===== src/rtl/param_reg_file.sv =====
`default_nettype none
// ============================================================================
//  Module   : param_reg_file
//  Purpose  : Parametrised register file with one write port and NUM_RD read
//             ports, write-through bypass, optional hard-wired zero register,
//             optional registered reads and a per-register busy scoreboard
//             used by decode to detect RAW hazards.
//  Ports    : clk, rst          - clock, synchronous active-high reset
//             rd_addr_i         - packed read addresses, port i at [i*ADDR_W +: ADDR_W]
//             rd_data_o         - packed read data, port i at [i*DATA_W +: DATA_W]
//             rd_busy_o         - per-port busy flag of the addressed register
//             wr_en_i/addr/data - write port; a write also clears busy
//             rsv_en_i/addr     - reservation port; sets busy
//             busy_vec_o        - registered scoreboard, bit n = busy[n]
//  Revision : 1.0 - initial release
// ============================================================================
module param_reg_file #(
  parameter int DATA_W    = 16,
  parameter int ADDR_W    = 4,
  parameter int NUM_RD    = 2,
  parameter int ZERO_REG  = 0,
  parameter int SYNC_READ = 0
) (
  input  logic                     clk,
  input  logic                     rst,
  input  logic [NUM_RD*ADDR_W-1:0] rd_addr_i,
  output logic [NUM_RD*DATA_W-1:0] rd_data_o,
  output logic [NUM_RD-1:0]        rd_busy_o,
  input  logic                     wr_en_i,
  input  logic [ADDR_W-1:0]        wr_addr_i,
  input  logic [DATA_W-1:0]        wr_data_i,
  input  logic                     rsv_en_i,
  input  logic [ADDR_W-1:0]        rsv_addr_i,
  output logic [2**ADDR_W-1:0]     busy_vec_o
);

  localparam int DEPTH   = 2**ADDR_W;
  localparam bit ZERO_EN = (ZERO_REG != 0);

  logic [DATA_W-1:0] regs_q [DEPTH];
  logic [DEPTH-1:0]  busy_q;
  logic [DEPTH-1:0]  busy_d;
  logic              wr_ok;
  logic              rsv_ok;

  // Writes and reservations aimed at the hard-wired zero register are dropped.
  assign wr_ok  = wr_en_i  && !(ZERO_EN && (wr_addr_i  == '0));
  assign rsv_ok = rsv_en_i && !(ZERO_EN && (rsv_addr_i == '0));

  // Reservation is applied after the write clear so that a same-address
  // collision leaves the register busy: a newer producer is in flight.
  always_comb begin
    busy_d = busy_q;
    if (wr_ok)  busy_d[wr_addr_i]  = 1'b0;
    if (rsv_ok) busy_d[rsv_addr_i] = 1'b1;
  end

  always_ff @(posedge clk) begin
    if (rst) begin
      for (int n = 0; n < DEPTH; n++) regs_q[n] <= '0;
      busy_q <= '0;
    end else begin
      if (wr_ok) regs_q[wr_addr_i] <= wr_data_i;
      busy_q <= busy_d;
    end
  end

  assign busy_vec_o = busy_q;

  generate
    for (genvar g = 0; g < NUM_RD; g++) begin : g_rd
      logic [ADDR_W-1:0] addr;
      logic              zero;
      logic              hit;
      logic [DATA_W-1:0] data_d;

      assign addr = rd_addr_i[g*ADDR_W +: ADDR_W];
      assign zero = ZERO_EN && (addr == '0);
      assign hit  = wr_en_i && (wr_addr_i == addr);

      // Zero register takes priority over the bypass so r0 never leaks wr_data.
      assign data_d = zero ? '0 : (hit ? wr_data_i : regs_q[addr]);

      // A same-cycle write resolves the hazard; same-cycle reservations only
      // become visible once registered.
      assign rd_busy_o[g] = !zero && busy_q[addr] && !hit;

      if (SYNC_READ != 0) begin : g_sync
        logic [DATA_W-1:0] data_q;
        always_ff @(posedge clk) begin
          if (rst) data_q <= '0;
          else     data_q <= data_d;
        end
        assign rd_data_o[g*DATA_W +: DATA_W] = data_q;
      end else begin : g_comb
        assign rd_data_o[g*DATA_W +: DATA_W] = data_d;
      end
    end
  endgenerate

endmodule
`default_nettype wire


===== config.mk =====
export PLATFORM = ihp-sg13g2
export DESIGN_NAME = param_reg_file
export DESIGN_NICKNAME = d
export VERILOG_FILES = /design/src/rtl/param_reg_file.sv
export SDC_FILE = /design/constraint.sdc
export NUM_CORES = 1
export LEC_CHECK = 0
export BUFFER_PORTS_ARGS = -buffer_cell sg13g2_buf_2
export CORE_MARGIN = 24
export CORE_UTILIZATION = 55
export DETAILED_ROUTE_END_ITERATION = 12
export HOLD_SLACK_MARGIN = 0.02
export MAX_ROUTING_LAYER = Metal4
export PLACE_DENSITY = 0.8
export RECOVER_POWER = 25
export SKIP_LAST_GASP = 1
export SYNTH_ARGS = -nofsm -noshare
export SYNTH_HDL_FRONTEND = slang
export SYNTH_SLANG_ARGS = --single-unit

===== constraint.sdc =====
create_clock -name clk -period 4.1 [get_ports clk]
set_clock_uncertainty 0.1 [all_clocks]
set_input_delay 0.82 -clock clk [delete_from_list [all_inputs] [get_ports clk]]
set_output_delay 0.82 -clock clk [all_outputs]
set_load 0.02 [all_outputs]

==> results of run 1 <==
worst paths after layout:
check	start	slack (ns)	depth (start not counted)	to
max	rd_addr_i[2]	0.66	7	rd_data_o[5]
min	regs_q[9][7]	0.21	2	regs_q[9][7]
max reg2reg	regs_q[13][11]	3.47	2	regs_q[13][11]
min reg2reg	regs_q[9][7]	0.21	2	regs_q[9][7]
critical path: stages:
cell and delay (ns):
buf_2 0.15, buf_1 0.30, buf_1 0.40, mux4_1 0.33, mux4_1 0.20, mux2_1 0.19
buf_2 0.13
through the flow:
step	worst slack, ns	total power (W)	cells	utilization (%)	hold WS (ns)
floorplan	1.493	0.004101	1696	-	0.1851
global placement	0.7251	0.004163	1777	58.66	0.1978
detailed placement	0.6637	0.004172	1777	58.66	0.2046
CTS	0.6617	0.006525	1826	62.53	0.2133
global route	0.5885	0.006656	1826	62.36	0.2281
finish	0.6579	0.006547	1826	62.36	0.2109
synth_stat cells:
cell type / instances / area [µm²]
nand3_1: 2 / 18.14
nand2b_2: 1 / 14.52
mux2_1: 32 / 580.6
buf_16: 6 / 272.2
nor3_1: 3 / 27.22
mux4_1: 170 / 6477
nand2b_1: 7 / 63.50
nor2_2: 2 / 21.77
tiehi: 1 / 7.258
a22oi_1: 64 / 694.3
nand3b_1: 3 / 38.10
nor3_2: 7 / 114.3
nand2_1: 171 / 1241
or3_1: 1 / 12.70
a21oi_1: 6 / 54.43
buf_1: 26 / 188.7
nand2_2: 1 / 10.89
dfrbpq_1: 272 / 13320
and2_1: 33 / 299.4
o21ai_1: 178 / 1615
buf_2: 41 / 372.0
and3_1: 1 / 12.70
nor2_1: 8 / 58.06
xnor2_1: 2 / 29.03
a21o_1: 36 / 457.2
nor2b_1: 6 / 54.43
inv_2: 1 / 7.258
or2_1: 8 / 72.58
nor4_2: 5 / 108.9
buf_8: 49 / 1156
a21o_2: 2 / 29.03
xor2_1: 6 / 87.09
a21oi_2: 2 / 29.03
inv_1: 232 / 1263
buf_4: 40 / 580.6
registers in the layout, indices dropped and copies added, names as in the netlist:
register    count
busy_vec_o     16
regs_q        256
routing by layer:
layer / routed length (µm) / track usage [%] / vias up
Metal2: 33190 / 28.11 / 5907
Metal4: 5570 / 1.022 / 0
Metal1: - / - / 5815
Metal3: 29200 / 17.01 / 701
Metal5: 0 / - / -
logic make-up (layout without fill, tap and decap cells):
group	count (synthesis)	count (layout)	share of synthesized area, %
buffers and inverters	395	525	13.06
AO/OA/AOI/OAI	288	288	9.794
flip-flops	272	272	45.33
AND/OR/NAND/NOR	259	259	7.377
multiplexers	202	202	24.01
XOR/XNOR	8	8	0.3951
other	1	272	0.02469
cell type report:
type	instances	area, µm²
fill	2480	19710
inverter	233	1270
multi-input combinational	757	12170
sequential	272	13330
clock buffer	49	2027
tie	272	1974
timing repair buffer	243	1889
report_power, final:
part / switching [W] / internal, W / total, W
combinational: 0.000253 / 0.000242 / 0.000496
sequential: 0.0000201 / 0.00364 / 0.00366
clock: 0.000818 / 0.00157 / 0.00239
==> summary.md, run 1 <==
| Metric | Value |
|---|---|
| Status | `finished, final reports clean` |
| Mapped Area | `29400 µm²` |
| Setup crit start kind | `input port` |
| Total clock sinks | `272` |
| Area of the core | `roughly 52000 µm²` |
| Placement Cell Area | `just over 30000 µm²` |
| Initial antenna violation count | `0` |
| Die W | `around 280 µm` |
| Area Growth Syn to Fin | `11.09%` |
| DIE AREA | `77940 µm²` |
| Max FO, Critical Path | `8` |
| Worst skew pair latency | `0.30 ns` |
| Synthesized area per cell | `20.63 µm²` |
| Final worst-path cycle share | `83.95%` |
| Sequential fraction of the synthesis area | `45.33%` |
| # hold bufs at CTS | `0` |
| Resized cells post-CTS | `0` |
| Num CTS Buffers | `43` |
| I/O Buffers | `85` |
| Setup TNS | `0 ns` |
| DRT Pass-1 Iters | `5` |
| Largest net degree at the start of global routing | `9` |
| CTS Buffer Depth | `3` |
| DR iter-0 viols | `about 1200` |
| Root buffer cell | `buf_8` |
| Tapcells | `0` |
| Slew headroom | `a little under 70%` |
| Leakage | `around 1400 nW` |
| CTS tree | `built` |
| Design area | `between 30000 and 40000 µm²` |
| CP endpoint kind | `output port` |
| Nets | `1858` |
| Clock-pin slew on the worst setup and hold paths | `0.02 ns` |
| First-pass GRT wire length | `99.41 mm` |
| Diode count | `0` |
| Row cnt | `60` |
| GRT Total Usage | `15.51%` |
| Mean routed wirelength per cell | `37.22 µm` |
| Fin. max-slew vios | `0` |
| Worst Hold Class | `flip-flop to flip-flop` |
| Max Clock Freq | `290.5 MHz` |
| Synth unique cells | `35` |
| IR drop worst, VDD | `5735 µV` |
| Final hold violation count | `0` |
| Total number of vias | `12420` |
| Via density | `6.803` |
| Total Routed Length | `67.96 mm` |
| Worst-Margin Slew | `about 0.79 ns` |
| Setup violators final | `0` |
| Worst Path Arrival | `2.52 ns` |
| Remaining DRCs | `0` |
| Pwr/cell area | `200.5 nW/µm²` |
| Post-CTS setup buffer count | `0` |
| Vias in the first global route | `12260` |
| Placer Congestion | `about 0.65` |
| Htree depth | `3` |
| Io pins | `86` |
| Share of cells above drive strength 1 | `7.065%` |
| Crit Path Category | `input port to output port` |
| DP HPWL | `between 50 and 60 mm` |
| Die Ht | `around 280 µm` |
| FF+latch count, synth | `around 270` |
| Tmin final | `~3.4 ns` |
| RSZ-0062 raised after global routing | `no` |
| Starting density of the core | `a little under three fifths` |
| Max-fanout violation count | `0` |
| Number of synthesis warnings | `1` |
| Most frequent cells in the layout | `272 x dfrbpq_1, 272 x tiehi, 232 x inv_1, 178 x o21ai_1, 174 x buf_1` |
| CP required | `3.18 ns` |
| Cells after Synth | `around 1400` |
| Final ANT Viol Nets | `0` |
| MaxCap Viol Count | `0` |
| GRT overflow | `0` |
(Power assumes the default switching activity.)
==> run 2: changes to the inputs <==
clock period = 3.4 ns   (was 4.1 ns; I/O delays follow)
==> summary.md, run 2 (synthesized netlist as in run 1, its figures left out) <==
| Metric | Value |
|---|---|
| Status | `finished, final reports clean` |
| Leakage | `1435 nW` |
| Num CTS Buffers | `43` |
| Critical-path cell list | `buf_2 -> buf_1 -> buf_1 -> mux4_1 -> mux4_1 -> mux2_1 -> buf_2` |
| GRT Total Usage | `around 16%` |
| RSZ-0062 raised after global routing | `no` |
| Most flops, register | `regs_q` |
| Worst Path Arrival | `2.18 ns` |
| Largest net degree at the start of global routing | `9` |
| MaxCap Viol Count | `0` |
| Slew headroom | `about 68%` |
| Pwr/cell area | `around 240 nW/µm²` |
| DIE AREA | `77940 µm²` |
| Tmin final | `slightly below 3 ns` |
| Remaining DRCs | `0` |
| CP max stage cell | `buf_1` |
| Io pins | `86` |
| Die W | `~280 µm` |
| Initial antenna violation count | `0` |
| DP HPWL | `51.81 mm` |
| Share of cells above drive strength 1 | `7.789%` |
| Most frequent cells in the layout | `272 x dfrbpq_1, 272 x tiehi, 233 x inv_1, 178 x o21ai_1` |
| Area Growth Syn to Fin | `11.41%` |
| CP required | `roughly 2.6 ns` |
| Crit Path Category | `input port to output port` |
| Total clock sinks | `272` |
| WL Metal2 | `34.08 mm` |
| CP endpoint kind | `output port` |
| Area of the core | `52360 µm²` |
| Fin. max-slew vios | `0` |
| Clock-pin slew on the worst setup and hold paths | `0.03 ns` |
| Root buffer cell | `buf_8` |
| Wire length on Metal3 | `between 30 and 40 mm` |
| Worst path max stage delay | `0.34 ns` |
| # hold bufs at CTS | `0` |
| Post-CTS setup buffer count | `0` |
| Worst-Margin Slew | `0.8116 ns` |
| Max Clock Freq | `approximately 340 MHz` |
| Vias in the first global route | `12500` |
| Max FFs per register | `256` |
| Total Routed Length | `70.50 mm` |
| Htree depth | `3` |
| I/O Buffers | `85` |
| Worst Hold Class | `flip-flop to flip-flop` |
| Resized cells post-CTS | `0` |
| Final hold violation count | `0` |
| Mean routed wirelength per cell | `38.40 µm` |
| CTS Buffer Depth | `3` |
| Setup TNS | `0 ns` |
| CTS tree | `built` |
| Placer Congestion | `0.6652` |
| Starting density of the core | `56.14%` |
| DR iter-0 viols | `1072` |
| Final ANT Viol Nets | `0` |
| Hold slack | `0.2173 ns` |
| Setup violators final | `0` |
| Max FO, Critical Path | `8` |
| Tapcells | `0` |
| Diode count | `0` |
| Setup crit start kind | `input port` |
| Wire length on Metal4 | `slightly below 6 mm` |
| DRT Pass-1 Iters | `5` |
| Row cnt | `60` |
| IR drop worst, VDD | `5574 µV` |
| GRT overflow | `0` |
| Worst skew pair latency | `0.30 ns` |
| Die Ht | `around 280 µm` |
| Max-fanout violation count | `0` |
| Total number of vias | `12670` |
| Layout fillers | `approximately 2400` |
| Via density | `6.901` |
| First-pass GRT wire length | `approximately 100 mm` |
| Top routing layer in use | `Metal4` |
| Nets | `1868` |
| Final worst-path cycle share | `~87%` |
==> run 2: changes by cell type in the layout (fill, tap and decap cells not counted), moves of 2 or more <==
cell / previous run / this run
a21o_1: 38 / 36
buf_1: 174 / 171
buf_2: 69 / 81
a21o_2: 0 / 2
==> run 2: cell type report <==
class | instances | area, µm² | share of cell area (%)
Sequential cell | 272 | 13330 | 40.69
Multi-Input combinational cell | 757 | 12160 | 37.14
Clock buffer | 49 | 2027 | 6.189
Timing Repair Buffer | 253 | 1990 | 6.078
Tie cell | 272 | 1974 | 6.028
Inverter | 233 | 1268 | 3.873
==> run 2: critical path, delay by kind of cell <==
| kind | cells | cell delay, ns |
|---|---|---|
| buf+inv | 4 | 0.92 |
| mux | 3 | 0.58 |
==> run 2: power by group <==
part / switching (W) / internal [W]
Sequential: 0.0000249 / 0.00439
Clock: 0.000989 / 0.00190
Combinational: 0.000312 / 0.000294
==> run 2: path summary, 6_finish.rpt <==
path / startpoint / endpoint / slack (ns) / cells past startpoint
worst max-delay path: rd_addr_i[0] / rd_data_o[11] / 0.44 / 7
worst min-delay path: busy_vec_o[11] / busy_vec_o[11] / 0.22 / 2
worst max register to register: regs_q[10][15] / regs_q[10][15] / 2.76 / 2
worst min register to register: busy_vec_o[11] / busy_vec_o[11] / 0.22 / 2
==> run 2: stage by stage <==
step | total power (W) | worst slack (ns) | std cells | cell area [µm²] | utilization [%]
5_1_grt | 0.008033 | 0.4054 | 1836 | 32750 | 62.54
2_1_floorplan | 0.004945 | 1.073 | 1696 | 31360 | -
6_report | 0.007907 | 0.4391 | 1836 | 32750 | 62.54
4_1_cts | 0.007877 | 0.4752 | 1836 | 32850 | 62.73
3_5_place_dp | 0.005036 | 0.5001 | 1787 | 30820 | 58.86
3_3_place_gp | 0.005027 | 0.5088 | 1787 | 30820 | 58.86
==> run 2: layer usage <==
metal	track usage, %	up-vias
Metal1	-	5834
Metal2	29.21	6119
Metal3	17.82	718
Metal4	0.9888	0
Metal5	-	-
==> run 3: changes to the inputs <==
PLACE_DENSITY = 0.77   (was 0.8)
==> summary.md, run 3 (synthesized netlist as in run 1, its figures left out) <==
| Metric | Value |
|---|---|
| Htree depth | `3` |
| HP Start | `regs_q[9][12]` |
| Final worst-path cycle share | `86.87%` |
| Worst Setup EP | `rd_data_o[28]` |
| R2R cell count | `2` |
| Resized cells post-CTS | `0` |
| Buf/Inv on CP | `4` |
| Status | `finished, final reports clean` |
| CTS tree | `built` |
| Die Ht | `279.2 µm` |
| Worst path max stage delay | `0.36 ns` |
| Top Family by Delay on Critical Path | `buffers and inverters` |
| Vias in the first global route | `about 12000` |
| Mean routed wirelength per cell | `between 30 and 40 µm` |
| Pwr/cell area | `approximately 240 nW/µm²` |
| Placer Congestion | `around 0.65` |
| WL Metal2 | `about 33 mm` |
| Crit Path Category | `input port to output port` |
| Critical-path cell list | `buf_2 -> buf_4 -> buf_1 -> mux4_1 -> mux4_1 -> mux2_1 -> buf_2` |
| Setup WS pre-CTS | `0.4600 ns` |
| CP endpoint kind | `output port` |
| CTS Buffer Depth | `3` |
| Initial antenna violation count | `0` |
| # hold bufs at CTS | `0` |
| GRT overflow | `0` |
| Share of cells above drive strength 1 | `7.638%` |
| Design area | `32740 µm²` |
| Area Growth Syn to Fin | `11.36%` |
| Total Routed Length | `just under 70 mm` |
| First-pass GRT wire length | `roughly 100 mm` |
| Critical R2R Launch | `regs_q[2][6]` |
| I/O Buffers | `85` |
| Starting density of the core | `56.14%` |
| Leakage | `approximately 1400 nW` |
| Remaining DRCs | `0` |
| DR iter-0 viols | `1035` |
| Most frequent cells in the layout | `272 x dfrbpq_1, 272 x tiehi, 232 x inv_1, 178 x o21ai_1` |
| Worst skew pair latency | `around 0.31 ns` |
| RSZ-0062 raised after global routing | `no` |
| Worst-Margin Slew | `a little over 0.7 ns` |
| CP Launch Point | `rd_addr_i[6]` |
| Reg2reg end | `regs_q[2][6]` |
| Diode count | `0` |
| Reg2Reg Setup Slack | `2.77 ns` |
| Slew headroom | `71.08%` |
| Area of the core | `52360 µm²` |
| Nets | `1865` |
| GRT Total Usage | `approximately 16%` |
| Worst setup margin | `0.4464 ns` |
| Row cnt | `60` |
| Worst Path Arrival | `2.17 ns` |
| CP max stage cell | `buf_1` |
| Setup violators final | `0` |
| CP required | `2.62 ns` |
| Setup crit start kind | `input port` |
| Setup TNS | `0 ns` |
| Tmin final | `2.954 ns` |
| Total clock sinks | `272` |
| Max-fanout violation count | `0` |
| Final hold violation count | `0` |
| IR drop worst, VDD | `5019 µV` |
| Root buffer cell | `buf_8` |
| CP Depth | `7` |
| Wire length on Metal3 | `29.96 mm` |
| Tapcells | `0` |
| Fin. max-slew vios | `0` |
| Worst Hold Class | `flip-flop to flip-flop` |
| Num CTS Buffers | `43` |
| Max Clock Freq | `about 340 MHz` |
| Die W | `279.2 µm` |
| Most flops, register | `regs_q` |
| DIE AREA | `77940 µm²` |
| Final ANT Viol Nets | `0` |
| Placement Cell Area | `30810 µm²` |
| DRT Pass-1 Iters | `4` |
| DP HPWL | `50.60 mm` |
| Wire length on Metal4 | `~4.9 mm` |
| Max FO, Critical Path | `8` |
| MaxCap Viol Count | `0` |
| Io pins | `86` |
| Max FFs per register | `256` |
| Total number of vias | `approximately 12000` |
| Via density | `approximately 6.7` |
| Largest net degree at the start of global routing | `9` |
| Clock-pin slew on the worst setup and hold paths | `0.03 ns` |
| Post-CTS setup buffer count | `0` |
run 3: where the power goes:
group	switching (W)	internal (W)	total, W
Clock	0.000986	0.00190	0.00288
Combinational	0.000305	0.000293	0.000598
Sequential	0.0000238	0.00439	0.00441
Total	0.00131	0.00658	0.00789
run 3: how the worst min path moves through the flow:
stage | slack [ns] | cells after the start | endpoint
after floorplan | 0.19 | 2 | regs_q[4][10]
after global placement | 0.20 | 2 | busy_vec_o[7]
after detailed placement | 0.20 | 2 | regs_q[9][12]
after CTS | 0.21 | 2 | regs_q[9][12]
after global routing | 0.22 | 2 | regs_q[9][12]
final | 0.21 | 2 | regs_q[9][12]
run 3: routing by layer:
layer / up-vias / track usage (%) / share of wire (%)
Metal4: 0 / 1.099 / 7.2
Metal1: 5821 / - / -
Metal5: - / - / 0
Metal2: 5800 / 27.80 / 49
Metal3: 589 / 17.65 / 44
run 3: tightest hold or removal path, delay by kind of cell, from the launching register on:
kind | cells | cell delay [ns]
buf+inv | 1 | 0.04
flops | 1 | 0.18
compound gates | 1 | 0.05
run 3: layout make-up:
class	count	area (µm²)
clock buffers	49	2027
fillers	2450	19630
inverters	233	1270
multi-input cells	757	12160
flip-flops and latches	272	13330
tie cells	272	1974
repair buffers	250	1980
run 3: stage by stage:
stage	power (W)	std cells	hold slack, ns	util [%]
6_report	0.007895	1833	0.2064	62.52
5_1_grt	0.008033	1833	0.2241	62.52
4_1_cts	0.007873	1833	0.2100	62.71
3_5_place_dp	0.005034	1784	0.2032	58.84
3_3_place_gp	0.005025	1784	0.1999	58.84
2_1_floorplan	0.004945	1696	0.1851	-
